===== config.mk =====
export PLATFORM = ihp-sg13g2
export DESIGN_NAME = imm_gen_stage
export DESIGN_NICKNAME = d
export VERILOG_FILES = /design/src/rtl/imm_pkg.sv /design/src/rtl/imm_decode.sv /design/src/rtl/imm_gen_stage.sv
export SDC_FILE = /design/constraint.sdc
export NUM_CORES = 1
export LEC_CHECK = 0
export ABC_AREA = 1
export BUFFER_PORTS_ARGS = -buffer_cell sg13g2_buf_2
export CAP_MARGIN = 30
export CORE_MARGIN = 25
export CORE_UTILIZATION = 61
export CTS_CLUSTER_SIZE = 7
export DETAILED_ROUTE_END_ITERATION = 6
export GPL_ROUTABILITY_DRIVEN = 0
export PLACE_DENSITY = 0.88
export SYNTH_ARGS = -nofsm -noshare
export SYNTH_HDL_FRONTEND = slang
export SYNTH_SLANG_ARGS = --single-unit

===== constraint.sdc =====
create_clock -name clk -period 1.6 [get_ports clk]
set_input_delay 0.32 -clock clk [delete_from_list [all_inputs] [get_ports clk]]
set_output_delay 0.32 -clock clk [all_outputs]
set_load 0.01 [all_outputs]

===== src/rtl/imm_pkg.sv =====
// Shared definitions for the immediate generator: RISC-V opcodes, shift funct3
// codes and the immediate format tag.
package imm_pkg;

  localparam logic [6:0] OPC_LOAD    = 7'b0000011;
  localparam logic [6:0] OPC_OPIMM   = 7'b0010011;
  localparam logic [6:0] OPC_AUIPC   = 7'b0010111;
  localparam logic [6:0] OPC_OPIMM32 = 7'b0011011;
  localparam logic [6:0] OPC_STORE   = 7'b0100011;
  localparam logic [6:0] OPC_LUI     = 7'b0110111;
  localparam logic [6:0] OPC_BRANCH  = 7'b1100011;
  localparam logic [6:0] OPC_JALR    = 7'b1100111;
  localparam logic [6:0] OPC_JAL     = 7'b1101111;
  localparam logic [6:0] OPC_SYSTEM  = 7'b1110011;

  localparam logic [2:0] F3_SLL     = 3'b001;
  localparam logic [2:0] F3_SRL_SRA = 3'b101;

  typedef enum logic [2:0] {
    FMT_NONE = 3'd0,
    FMT_I    = 3'd1,
    FMT_S    = 3'd2,
    FMT_B    = 3'd3,
    FMT_U    = 3'd4,
    FMT_J    = 3'd5,
    FMT_SH   = 3'd6,
    FMT_Z    = 3'd7
  } imm_fmt_e;

  function automatic logic is_shift(input logic [2:0] f3);
    return (f3 == F3_SLL) || (f3 == F3_SRL_SRA);
  endfunction

endpackage


===== src/rtl/imm_decode.sv =====
// Combinational immediate decode: instruction word in, {imm, fmt} out at XLEN.
// CSR zimm decode for SYSTEM opcodes is enabled by defining IMM_GEN_CSR_EN.
module imm_decode
  import imm_pkg::*;
#(
  parameter int XLEN = 32
) (
  input  logic [31:0]     inst,
  output logic [XLEN-1:0] imm,
  output imm_fmt_e        fmt
);

  logic [6:0] opc;
  logic [2:0] f3;
  logic [XLEN-1:0] imm_i, imm_s, imm_b, imm_j, imm_u, shamt, shamt_w;

  function automatic logic [XLEN-1:0] sext(input logic [31:0] v);
    return XLEN'($signed(v));
  endfunction

  assign opc     = inst[6:0];
  assign f3      = inst[14:12];
  assign imm_i   = sext({{20{inst[31]}}, inst[31:20]});
  assign imm_s   = sext({{20{inst[31]}}, inst[31:25], inst[11:7]});
  assign imm_b   = sext({{19{inst[31]}}, inst[31], inst[7], inst[30:25], inst[11:8], 1'b0});
  assign imm_j   = sext({{11{inst[31]}}, inst[31], inst[19:12], inst[20], inst[30:21], 1'b0});
  assign imm_u   = sext({inst[31:12], 12'b0});
  // RV64 shifts use a 6-bit shamt; funct7 bits above it are never forwarded.
  assign shamt   = (XLEN == 64) ? XLEN'(inst[25:20]) : XLEN'(inst[24:20]);
  assign shamt_w = XLEN'(inst[24:20]);

  always_comb begin
    imm = '0;
    fmt = FMT_NONE;
    case (opc)
      OPC_LOAD, OPC_JALR: begin
        imm = imm_i;
        fmt = FMT_I;
      end
      OPC_OPIMM: begin
        if (is_shift(f3)) begin
          imm = shamt;
          fmt = FMT_SH;
        end else begin
          imm = imm_i;
          fmt = FMT_I;
        end
      end
      OPC_OPIMM32: begin
        if (XLEN != 64) begin
          imm = '0;
          fmt = FMT_NONE;
        end else if (is_shift(f3)) begin
          imm = shamt_w;
          fmt = FMT_SH;
        end else begin
          imm = imm_i;
          fmt = FMT_I;
        end
      end
      OPC_STORE: begin
        imm = imm_s;
        fmt = FMT_S;
      end
      OPC_BRANCH: begin
        imm = imm_b;
        fmt = FMT_B;
      end
      OPC_JAL: begin
        imm = imm_j;
        fmt = FMT_J;
      end
      OPC_LUI, OPC_AUIPC: begin
        imm = imm_u;
        fmt = FMT_U;
      end
      OPC_SYSTEM: begin
`ifdef IMM_GEN_CSR_EN
        if ((f3 == 3'b101) || (f3 == 3'b110) || (f3 == 3'b111)) begin
          imm = XLEN'(inst[19:15]);
          fmt = FMT_Z;
        end else begin
          imm = '0;
          fmt = FMT_NONE;
        end
`else
        imm = '0;
        fmt = FMT_NONE;
`endif
      end
      default: begin
        imm = '0;
        fmt = FMT_NONE;
      end
    endcase
  end

endmodule


===== src/rtl/imm_gen_stage.sv =====
// Registered immediate generator stage: imm_decode followed by an output
// register and a skid register with in-order valid/ready handshaking.
module imm_gen_stage
  import imm_pkg::*;
#(
  parameter int XLEN  = 32,
  parameter int TAG_W = 8
) (
  input  logic             clk,
  input  logic             rst_n,
  input  logic             in_valid,
  output logic             in_ready,
  input  logic [31:0]      in_inst,
  input  logic [TAG_W-1:0] in_tag,
  output logic             out_valid,
  input  logic             out_ready,
  output logic [XLEN-1:0]  out_imm,
  output imm_fmt_e         out_fmt,
  output logic [TAG_W-1:0] out_tag
);

  logic [XLEN-1:0]  dec_imm;
  imm_fmt_e         dec_fmt;
  logic             accept;

  logic             or_valid_q, or_valid_d, sr_valid_q, sr_valid_d;
  logic [XLEN-1:0]  or_imm_q, or_imm_d, sr_imm_q, sr_imm_d;
  imm_fmt_e         or_fmt_q, or_fmt_d, sr_fmt_q, sr_fmt_d;
  logic [TAG_W-1:0] or_tag_q, or_tag_d, sr_tag_q, sr_tag_d;

  imm_decode #(.XLEN(XLEN)) u_decode (
    .inst (in_inst),
    .imm  (dec_imm),
    .fmt  (dec_fmt)
  );

  // in_ready comes straight from the skid flag, so out_ready never reaches it.
  assign in_ready  = !sr_valid_q;
  assign accept    = in_valid && in_ready;
  assign out_valid = or_valid_q;
  assign out_imm   = or_imm_q;
  assign out_fmt   = or_fmt_q;
  assign out_tag   = or_tag_q;

  always_comb begin
    or_valid_d = or_valid_q;
    or_imm_d   = or_imm_q;
    or_fmt_d   = or_fmt_q;
    or_tag_d   = or_tag_q;
    sr_valid_d = sr_valid_q;
    sr_imm_d   = sr_imm_q;
    sr_fmt_d   = sr_fmt_q;
    sr_tag_d   = sr_tag_q;
    if (sr_valid_q) begin
      // Skid full implies OR full; a drain promotes the skid entry.
      if (out_ready) begin
        or_valid_d = 1'b1;
        or_imm_d   = sr_imm_q;
        or_fmt_d   = sr_fmt_q;
        or_tag_d   = sr_tag_q;
        sr_valid_d = 1'b0;
      end else begin
        sr_valid_d = 1'b1;
      end
    end else if (accept) begin
      if (!or_valid_q || out_ready) begin
        or_valid_d = 1'b1;
        or_imm_d   = dec_imm;
        or_fmt_d   = dec_fmt;
        or_tag_d   = in_tag;
      end else begin
        sr_valid_d = 1'b1;
        sr_imm_d   = dec_imm;
        sr_fmt_d   = dec_fmt;
        sr_tag_d   = in_tag;
      end
    end else if (out_ready) begin
      or_valid_d = 1'b0;
    end else begin
      or_valid_d = or_valid_q;
    end
  end

  always_ff @(posedge clk or negedge rst_n) begin
    if (!rst_n) begin
      or_valid_q <= 1'b0;
      or_imm_q   <= '0;
      or_fmt_q   <= FMT_NONE;
      or_tag_q   <= '0;
      sr_valid_q <= 1'b0;
      sr_imm_q   <= '0;
      sr_fmt_q   <= FMT_NONE;
      sr_tag_q   <= '0;
    end else begin
      or_valid_q <= or_valid_d;
      or_imm_q   <= or_imm_d;
      or_fmt_q   <= or_fmt_d;
      or_tag_q   <= or_tag_d;
      sr_valid_q <= sr_valid_d;
      sr_imm_q   <= sr_imm_d;
      sr_fmt_q   <= sr_fmt_d;
      sr_tag_q   <= sr_tag_d;
    end
  end

endmodule


== After elaboration in Yosys (flattened, before gate mapping) ==
Index checks and enable logic that the tools add are counted.

* Output and inout port bits: 45
* Bits in writable memories: 0
* Register bits: 88
* Memory bits (read-only): 0
* Bits in latches: 0
* Word-level logic and storage cells: 60
* Memories: 0

* $add $sub $neg: 0
* Shifts and indexed selects: 0
* Order comparisons: 0
* Reductions and logical operators: 13
* Bitwise logic cells: 2
* Multiplexer cells: 25
* Multipliers: 0
* Div/mod/pow operators: 0
* Equality and inequality tests: 12

{| class="wikitable"
|+ Operators by type and width
! cell !! count
|-
| $pmux W32 S6 || 1
|-
| $mux W32 || 5
|-
| $mux W8 || 4
|-
| $eq A7 B7 Y1 const B || 3
|-
| $pmux W3 S6 || 1
|-
| $mux W3 || 5
|-
| $eq A7 B5 Y1 const B || 2
|-
| $eq A7 B6 Y1 const B || 2
|-
| $mux W1 || 9
|-
| $reduce_and A3 Y1 || 3
|-
| $eq A7 B2 Y1 const B || 1
|-
| $reduce_bool A2 Y1 || 3
|-
| $reduce_or A2 Y1 || 2
|-
| $eq A3 B1 Y1 const B || 1
|-
| $eq A3 B3 Y1 const B || 1
|-
| $ne A3 B1 Y1 const B || 1
|-
| $logic_not A1 Y1 || 2
|-
| $logic_or A1 B1 Y1 || 2
|-
| $ne A2 B2 Y1 const B || 1
|-
| $not A1 Y1 || 2
|-
| $logic_and A1 B1 Y1 || 1
|}

== Longest topological paths before layout ==
Gate-level depths: netlist of the first run.

* Depth in word-level cells: 7
* Depth in mapped cells: 11
* Depth with buffers taken out: 10

== By module ==
Synthesis of the first run repeated with hierarchy kept, for this count alone.

* Cell total of the unflattened synthesis: 630
* Area, all modules: 8865.2 um2

{| class="wikitable"
|+ Modules (own cells, without submodules)
! module !! area each (um2) !! times used !! sequential area each (um2) !! cells each
|-
| imm_gen_stage || 7934.4 || 1 || 4311.0 || 519
|-
| imm_decode || 930.8 || 1 || 0.0 || 111
|}

== Worst setup path before layout of the first run ==
Ideal clock, no wire load.

* Kind: in2reg
* From: input port in_inst[0]
* To: register sr_imm_q[21]
* Data required time: 1479 ps
* Stages on the path: 10
* Setup slack: 473 ps
* Library setup time: 121 ps
* Path buffers: 2
* Arrival: 1005 ps
* Path through: nand2_2 -> inv_2 -> nand3_1 -> nand2_2 -> nand3_1 -> buf_8 -> nand2_2 -> buf_8 -> nor2b_2 -> a21oi_2

* Cells in the longest elaborated chain, start to end: 3
* Elaborated cells between the ends (all ways): 11

{| class="wikitable"
|+ Ends and longest elaborated chain
! what !! line !! text
|-
| start: declaration || imm_gen_stage.sv:13 || <nowiki>input logic [31:0] in_inst,</nowiki>
|-
| $eq A7 B6 Y1 (tied with other cells) || imm_decode.sv:35 || <nowiki>case (opc)</nowiki>
|-
| $reduce_or A2 Y1 || imm_decode.sv:35 ||
|-
| $pmux W32 S6 * || imm_decode.sv:35 ||
|-
| end signal: assignment || imm_gen_stage.sv:100 || <nowiki>sr_imm_q <= sr_imm_d;</nowiki>
|-
| end: declaration || imm_gen_stage.sv:27 || <nowiki>logic [XLEN-1:0] or_imm_q, or_imm_d, sr_imm_q, sr_imm_d;</nowiki>
|}

Every way passes the cells marked *; elsewhere a longest branch is shown, timed or not.
A chain may end at the register's enable or synchronous reset.

== Worst setup path after layout of the first run ==
* From: register sr_valid_q
* To: register or_imm_q[16] (netlist: out_imm[16])

* Cells in the longest elaborated chain, start to end: 4
* Elaborated cells between the ends (all ways): 7

{| class="wikitable"
|+ Ends and longest elaborated chain
! what !! line !! text
|-
| start: declaration || imm_gen_stage.sv:26 || <nowiki>logic or_valid_q, or_valid_d, sr_valid_q, sr_valid_d;</nowiki>
|-
| start signal: assignment || imm_gen_stage.sv:99 || <nowiki>sr_valid_q <= sr_valid_d;</nowiki>
|-
| $logic_not A1 Y1 || imm_gen_stage.sv:38 || <nowiki>assign in_ready = !sr_valid_q;</nowiki>
|-
| $logic_and A1 B1 Y1 || imm_gen_stage.sv:39 || <nowiki>assign accept = in_valid && in_ready;</nowiki>
|-
| $reduce_bool A2 Y1 (no source line) || n/a ||
|-
| $reduce_and A3 Y1 (no source line) || n/a ||
|-
| end signal: assignment || imm_gen_stage.sv:96 || <nowiki>or_imm_q <= or_imm_d;</nowiki>
|-
| end: declaration || imm_gen_stage.sv:27 ||
|}

Several ways; a longest one is shown, not always the timed one.

==> out/metrics.cfg, run 1 <==
[cells_and_area]
finalNonFillerCells = 688
synthToLayoutAreaGrowth_pct = 16.8
final_cell_mix = nand2_1 (132), buf_2 (95), dfrbpq_1 (88)
drive_gt1_share_pct = 25.6
fillers = 590
nNetsFinal = 726
final_util_pct = 74.1
diodes = 0
final_common_cell = nand2_1

[worst_setup_path]
path_buf_inv = 5
r2r_slack_ns = 0.26
cp-startpoint = sr_valid_q$_DFF_PN0_
slowest_stage = buf_1
cp_cell_sequence = inv_2, buf_1, buf_1, buf_1, buf_1, nand4_1, nand2b_1, nand2_1
arrival_ns = 1.56
worst_r2r_endpoint = out_imm[16]$_DFFE_PN0P_
path_class = reg -> reg
crit_path_max_fanout = 8
crit_end = out_imm[16]$_DFFE_PN0P_
ff2ff_path_depth = 8
cp-start-kind = register
critPathRequiredTime_ns = 1.82
r2r_start = sr_valid_q$_DFF_PN0_
crit_family = buffers and inverters
cp_slowest_stage_delay_ns = 0.21
critPathCaptureType = register
cp.depth = 8
path_common_cell = buf_1

[synth]
avgSynthCellArea_um2 = 15.6
ys_seq_elements = 88
synth_simple_gate_area_share_pct = 26.7
yosysSeqAreaShare_pct = 51.4
ys_warn_count = 1
syn_nets = 581
synth_compound_area_share_pct = 12.1
synthCells = 537
yosys.area_share.xor_xnor_pct = 0
syn-cell-area_mm2 = 0.00840
synth_comb_area_leader = simple AND/OR/NAND/NOR gates
synthFlopType = dfrbpq_1
synthMuxAreaShare_pct = 2.38
yosysUniqueCellTypes = 25

[die]
dieArea_mm2 = 0.0280
coreArea_mm2 = 0.0132
nWellTaps = 0
fp.dieH_um = 167
die_x_um = 167
std_cell_rows = 30
start_util_pct = 63.5
num_io_pins = 89

[pwr]
design_power_total_w = 0.00686
peakVddDrop_mv = 9.18
cellLeakagePower_nw = 284
p_per_area_mw_per_mm2 = 699

[timing]
fin_setup_tns_ns = 0
skew_ns = 0.00249
drv_fanout = 1
min_period_ns = 1.34
worstMarginPinSlew_ns = 0.320
hold_violations = 0
clock.fmax_mhz = 746
setup_viol = 0
period_share_pct = 83.8
final_max_slew_viol_count = 0
rsz0062_at_grt = false
slew_headroom_pct = 87.2

[cts]
cts_hold_buf = 0
clockRootBuffer = buf_4
clk_latency_ns = 0.34
clkTransAtPathRegs_ns = 0.04
cts_tree = done
clockBufferDepth = 2
htree_levels = 4
cts_resized = 0
cts_buffers = 17
numClockSinks = 88
cts_setup_buffers = 0

[placed_design]
io_buffers = 88
hpwl_um = 14000
dp_cells = 663

[global_routing]
grt_first_pass_wirelength_um = 28000
antenna_found_initial = 0
grt_max_degree = 17
overflow = 0
grt_usage_pct = 8.70
grt_pass1_vias = 4209

[outcome]
run_status = finished, violations left
violations = fanout limit

[route]
num_vias = 4182
postRouteAntennaNets = 0
drtPass1Iterations = 4
initialDrtViolationCount = 321
vias_per_cell = 6.08
wl_per_cell_um = 25.7
drt_wl_total_um = 17700
drc = 0

[job]
maxCapViolCount = 0

[hold_path]
min_path_type = in -> reg

## worst reg2reg max path, stage by stage (launching register included)
cell	delay, ns
dfrbpq_1	0.19
inv_2	0.04
buf_1	0.15
buf_1	0.15
buf_1	0.17
buf_1	0.21
nand4_1	0.20
nand2b_1	0.08
nand2_1	0.05
## synthesized netlist by cell type, types with 10 or more instances
cell type | instances | area (um2)
nand2_1 | 132 | 958
dfrbpq_1 | 88 | 4310
o21ai_1 | 49 | 445
inv_1 | 38 | 207
nor2_1 | 33 | 240
a21oi_1 | 23 | 209
nand2b_1 | 22 | 200
nand4_1 | 20 | 218
nor2b_2 | 20 | 254
a21oi_2 | 19 | 276
nand2_2 | 15 | 163
buf_1 | 12 | 87.1
buf_2 | 12 | 109
mux2_1 | 11 | 200
nand3_1 | 10 | 90.7
## through the flow
stage / hold slack, ns / setup WS (ns) / area [um2]
finish: 0.125 / 0.260 / 9800
global route: 0.0950 / 0.139 / 9800
CTS: 0.105 / 0.289 / 9800
detailed placement: 0.282 / 0.0869 / 9370
global placement: 0.279 / 0.158 / 9370
floorplan: 0.268 / 0.473 / 8400
## power by group
part / total (W) / internal (W) / switching (W)
clock: 0.00134 / 0.000769 / 0.000574
sequential: 0.00418 / 0.00393 / 0.000243
combinational: 0.00133 / 0.000600 / 0.000734
## worst min path at each step
stage / start / endpoint / slack, ns / cells past startpoint
final: out_ready / sr_valid_q$_DFF_PN0_ / 0.13 / 2
after floorplan: sr_tag_q[0]$_DFFE_PN0P_ / sr_tag_q[0]$_DFFE_PN0P_ / 0.27 / 2
after CTS: out_ready / sr_valid_q$_DFF_PN0_ / 0.11 / 2
after detailed placement: sr_tag_q[1]$_DFFE_PN0P_ / sr_tag_q[1]$_DFFE_PN0P_ / 0.28 / 2
after global routing: out_ready / sr_valid_q$_DFF_PN0_ / 0.1 / 2
after global placement: sr_tag_q[3]$_DFFE_PN0P_ / sr_tag_q[3]$_DFFE_PN0P_ / 0.28 / 2
## per-layer routing
layer   GRT usage, %  wire length, um
Metal2          22.5             9110
Metal3          13.2             7720
Metal4         0.222              848
Metal5             0               16
## registers in the layout, indices dropped and copies added (netlist names)
signal	flops
out_fmt	3
sr_valid_q	1
sr_imm_q	32
out_tag	8
out_valid	1
sr_fmt_q	3
sr_tag_q	8
out_imm	32
## layout make-up
cell class              instances  area (um2)  share of cell area, %
multi-input cells             372        3450                   35.2
inverters                      42         240                   2.44
clock buffers                  17         392                   4.00
clock inverters                 8        43.5                  0.444
flip-flops and latches         88        4310                   44.0
repair buffers                161        1360                   13.9
## cell families after synthesis
| logic type | after synthesis |
|---|---|
| simple gates | 263 |
| buf+inv | 77 |
| mux | 11 |
| flops | 88 |
| compound gates | 98 |
Note: power is estimated with default switching activity, not from simulation.
==> run 2, diff against run 1 <==
CORE_UTILIZATION = 56   (was 61)
PLACE_DENSITY = 0.81   (was 0.88)
clock period = 1.3 ns   (was 1.6 ns; I/O delays follow)
==> run 2 against run 1 <==
Against the previous run: highest routed layer is now Metal4; hold slack got worse by 0.058 ns; clock power rose by 23%; clock skew rose by 0.0029 ns; total power rose by 23%; worst setup slack got worse by 0.087 ns; global-route usage fell by 0.74 points; critical endpoint is now out_imm[21]$_DFFE_PN0P_; core utilization fell by 6.2 points; design area rose by 2.2%; count of clock-buffer cells in the layout did not move; sequential power rose by 23%; the run still ends with fanout limit unresolved; wire length fell by 3.9%; final cell count rose by 0.58%.
==> out/metrics.cfg, run 2 (synthesis results as in run 1) <==
[outcome]
run_status = finished, violations left
violations = fanout limit

[timing]
clock.fmax_mhz = 887
setup_viol = 0
skew_ns = 0.00544
hold_slack_ns = 0.0676
fin_ws_ns = 0.172
worstMarginPinSlew_ns = 0.385
rsz0062_at_grt = false
slew_headroom_pct = 84.6
final_max_slew_viol_count = 0
period_share_pct = 86.7
fin_setup_tns_ns = 0
hold_violations = 0
drv_fanout = 1
min_period_ns = 1.13

[pwr]
p_per_area_mw_per_mm2 = 842
cellLeakagePower_nw = 363
p_seq_share_pct = 60.8
design_power_total_w = 0.00843
peakVddDrop_mv = 18.8
switchingPower_w = 0.00187
p_sw_share_pct = 22.2
power.internal_w = 0.00656
comb_power_share_pct = 19.5
clockPowerShare_pct = 19.6

[worst_setup_path]
critPathCaptureType = register
path_class = reg -> reg
cp-startpoint = sr_valid_q$_DFF_PN0_
r2r_slack_ns = 0.17
worst_r2r_endpoint = out_imm[21]$_DFFE_PN0P_
r2r_start = sr_valid_q$_DFF_PN0_
crit_path_max_fanout = 8
cp-start-kind = register
ff2ff_path_depth = 8
critPathRequiredTime_ns = 1.52
crit_end = out_imm[21]$_DFFE_PN0P_
arrival_ns = 1.35

[job]
maxCapViolCount = 0

[route]
initialDrtViolationCount = 201
num_vias = 3998
drt_wl_total_um = 17000
postRouteAntennaNets = 0
wl_per_cell_um = 24.6
drc = 0
drtPass1Iterations = 4
vias_per_cell = 5.78

[die]
dieArea_mm2 = 0.0297
start_util_pct = 56.9
std_cell_rows = 32
num_io_pins = 89
fp.dieH_um = 172
die_x_um = 172
coreArea_mm2 = 0.0147
nWellTaps = 0

[cts]
clkTransAtPathRegs_ns = 0.03
numClockSinks = 88
htree_levels = 4
clockBufferDepth = 2
cts_tree = done
cts_setup_buffers = 0
clk_latency_ns = 0.34
clockRootBuffer = buf_4
cts_buffers = 17

[global_routing]
overflow = 0
grt_max_degree = 17
grt_pass1_vias = 4253
grt_first_pass_wirelength_um = 26900
antenna_found_initial = 0
grt_usage_pct = 7.96

[placed_design]
io_buffers = 88
dp_cells = 667
dp_slack_ns = -0.0298
hpwl_um = 13600

[cells_and_area]
nNetsFinal = 730
final_common_cell = nand2_1
finalNonFillerCells = 692
final_cell_mix = nand2_1 (131), buf_2 (97), dfrbpq_1 (88)
diodes = 0
synthToLayoutAreaGrowth_pct = 19.4
drive_gt1_share_pct = 28.0
fillers = 732

[hold_path]
min_path_type = in -> reg

## run 2: changes by cell type in the layout (fill, tap and decap cells not counted)
cell,change
nand2_1,-1
buf_4,+7
buf_1,-13
buf_2,+2
buf_8,+8
nand2_2,+1
## run 2: critical path, cell delays in order (launching register included)
cell      delay (ns)
dfrbpq_1        0.22
inv_2           0.09
o21ai_1         0.13
nand2_2         0.15
inv_4           0.09
buf_4           0.14
o21ai_1         0.05
nand2b_1        0.10
nand2_1         0.04
## run 2: worst min-delay path by stage
stage	start	endpoint	slack (ns)	cells past startpoint
floorplan	sr_tag_q[0]$_DFFE_PN0P_	sr_tag_q[0]$_DFFE_PN0P_	0.27	2
CTS	out_ready	sr_valid_q$_DFF_PN0_	0.06	2
global route	out_ready	sr_valid_q$_DFF_PN0_	0.04	2
detailed placement	sr_tag_q[3]$_DFFE_PN0P_	sr_tag_q[3]$_DFFE_PN0P_	0.28	2
global placement	sr_tag_q[0]$_DFFE_PN0P_	sr_tag_q[0]$_DFFE_PN0P_	0.28	2
finish	out_ready	sr_valid_q$_DFF_PN0_	0.07	2
## run 2: area by class of cell
type	count	area [um2]	share of cell area [%]
Inverter	42	240	2.39
Clock inverter	8	43.5	0.435
Multi-Input combinational cell	372	3460	34.5
Timing Repair Buffer	165	1580	15.8
Sequential cell	88	4310	43.0
Clock buffer	17	392	3.91
## run 2: stage by stage
step           area (um2)  util, %
5_1_grt             10000     68.0
3_5_place_dp         9580     64.9
3_3_place_gp         9580     64.9
4_1_cts             10000     67.9
2_1_floorplan        8400        -
6_report            10000     68.0
## run 2: power groups by stage
stage          clock (W)  combinational, W  sequential (W)
3_5_place_dp           0           0.00166         0.00517
3_3_place_gp           0           0.00160         0.00514
5_1_grt          0.00179           0.00185         0.00520
6_report         0.00165           0.00165         0.00513
4_1_cts          0.00168           0.00167         0.00514
2_1_floorplan          0          0.000866         0.00518
## run 2: timing repair
item                                   CTS  global route
hold buffers                             0             0
setup endpoints to repair                0            36
endpoints found under the hold margin    0             0
gates resized for setup                  0             2
## run 2: routing by layer
| layer | wire [um] | vias to the layer above | global-route usage [%] |
|---|---|---|---|
| Metal5 | 0 | - | 0 |
| Metal1 | - | 2114 | - |
| Metal2 | 9050 | 1806 | 19.3 |
| Metal4 | 314 | 0 | 0 |
| Metal3 | 7650 | 78 | 13.2 |
==> run 3, diff against run 2 <==
PLACE_DENSITY = default   (was 0.81)
PLACE_DENSITY_LB_ADDON = 0.15   (was default)
==> run 3 against run 2 <==
Against the previous run: the run still ends with fanout limit unresolved; non-clock buffer count is 2 higher; hold slack gained 0.018 ns; sequential share of layout area decreased by 0.21 points; combinational power about the same; sequential power about the same; flip-flop and latch count unchanged; critical path type unchanged; largest power group unchanged; highest routed layer unchanged.
==> out/metrics.cfg, run 3 (synthesis results as in run 1) <==
[worst_setup_path]
cp-start-kind = register
cp_cell_sequence = inv_2, o21ai_1, nand2_1, buf_2, buf_1, a21oi_1, nand2_1, nand2_1
crit_path_max_fanout = 8
arrival_ns = 1.38
r2r_slack_ns = 0.14
ff2ff_path_depth = 8
crit_family = buffers and inverters
cp_slowest_stage_delay_ns = 0.23
path_buf_inv = 3
worst_r2r_endpoint = out_imm[11]$_DFFE_PN0P_
slowest_stage = dfrbpq_2
path_common_cell = nand2_1
path_class = reg -> reg
cp.depth = 8
critPathCaptureType = register
r2r_start = sr_valid_q$_DFF_PN0_
critPathRequiredTime_ns = 1.52

[die]
coreArea_mm2 = 0.0147
nWellTaps = 0
fp.dieH_um = 172
start_util_pct = 56.9
dieArea_mm2 = 0.0297
num_io_pins = 89
die_x_um = 172
std_cell_rows = 32

[hold_path]
holdPathEnd = sr_valid_q$_DFF_PN0_
hold_depth = 2
min_path_type = in -> reg
hold_start = out_ready

[timing]
min_period_ns = 1.16
final_max_slew_viol_count = 0
worstMarginPinSlew_ns = 0.398
period_share_pct = 89.3
rsz0062_at_grt = false
fin_setup_tns_ns = 0
drv_fanout = 1
setup_viol = 0
skew_ns = 0.00610
hold_slack_ns = 0.0857
hold_violations = 0
slew_headroom_pct = 84.1
clock.fmax_mhz = 862

[pwr]
design_power_total_w = 0.00843
switchingPower_w = 0.00186
peakVddDrop_mv = 13.8
p_per_area_mw_per_mm2 = 837
power.internal_w = 0.00657
p_sw_share_pct = 22.0
comb_power_share_pct = 19.6
cellLeakagePower_nw = 361
clockPowerShare_pct = 19.6
p_seq_share_pct = 60.8

[route]
drc = 0
postRouteAntennaNets = 0
drt_wl_total_um = 17000
num_vias = 3925
drt-metal2-wl_um = 9150
wl_per_cell_um = 24.4
vias_per_cell = 5.66
wl_metal4_um = 289
wl_metal3_um = 7520
drtPass1Iterations = 4
initialDrtViolationCount = 200

[cts]
cts_buffers = 17
cts_tree = done
clockBufferDepth = 2
cts_setup_buffers = 0
clkTransAtPathRegs_ns = 0.04
cts_resized = 0
clockRootBuffer = buf_4
cts_hold_buf = 0
htree_levels = 4
numClockSinks = 88
clk_latency_ns = 0.34

[global_routing]
overflow = 0
grt_pass1_vias = 4192
grt_first_pass_wirelength_um = 26700
grt_max_degree = 17
grt_usage_pct = 7.89
antenna_found_initial = 0

[job]
maxCapViolCount = 0

[outcome]
run_status = finished, violations left
violations = fanout limit

[cells_and_area]
multi_input_area_mm2 = 0.00345
synthToLayoutAreaGrowth_pct = 20.0
final_util_pct = 68.3
drive_gt1_share_pct = 27.5
regArea_mm2 = 0.00431
finalNonFillerCells = 694
nNetsFinal = 732
final_common_cell = nand2_1
final_cell_mix = nand2_1 (132), buf_2 (94), dfrbpq_1 (87)
fillers = 738
diodes = 0

[placed_design]
io_buffers = 88
hpwl_um = 13700
dp_cells = 669

## run 3: cell count changes in the layout (fill, tap and decap cells not counted)
cell / delta
buf_1: +5
buf_4: -5
buf_8: +5
buf_2: -3
dfrbpq_1: -1
dfrbpq_2: +1
nand2_1: +1
nand2_2: -1
## run 3: routing by layer
| layer | track usage [%] | vias up | share of wire (%) |
|---|---|---|---|
| Metal2 | 20.0 | 1768 | 54 |
| Metal3 | 12.4 | 47 | 44 |
| Metal4 | 0 | 0 | 1.7 |
| Metal5 | 0 | - | 0 |
| Metal1 | - | 2110 | - |
## run 3: cell type report
cell class	instances	share of cell area, %
clock buffer	17	3.89
multi-input combinational	372	34.3
sequential	88	42.8
clock inverter	8	0.432
inverter	42	2.38
timing repair buffer	167	16.2
## run 3: through the flow
stage	setup slack (ns)	area [um2]
6_report	0.140	10100
5_1_grt	0.0301	10100
4_1_cts	0.0772	10100
3_5_place_dp	-0.0189	9640
3_3_place_gp	0.0293	9640
2_1_floorplan	0.233	8400
## run 3: how the worst max path moves through the flow
stage / end / from / slack, ns
2_1_floorplan: sr_imm_q[21]$_DFFE_PN0P_ / in_inst[0] / 0.23
3_3_place_gp: out_imm[5]$_DFFE_PN0P_ / in_inst[4] / 0.03
3_5_place_dp: out_imm[7]$_DFFE_PN0P_ / in_inst[4] / -0.02
4_1_cts: out_imm[24]$_DFFE_PN0P_ / sr_valid_q$_DFF_PN0_ / 0.08
5_1_grt: out_imm[24]$_DFFE_PN0P_ / sr_valid_q$_DFF_PN0_ / 0.03
6_report: out_imm[11]$_DFFE_PN0P_ / sr_valid_q$_DFF_PN0_ / 0.14
## run 3: power by group through the flow
stage / clock [W] / combinational [W] / sequential, W
finish: 0.00165 / 0.00165 / 0.00513
floorplan: 0 / 0.000866 / 0.00518
global placement: 0 / 0.00163 / 0.00514
CTS: 0.00168 / 0.00168 / 0.00514
detailed placement: 0 / 0.00168 / 0.00517
global route: 0.00179 / 0.00185 / 0.00520
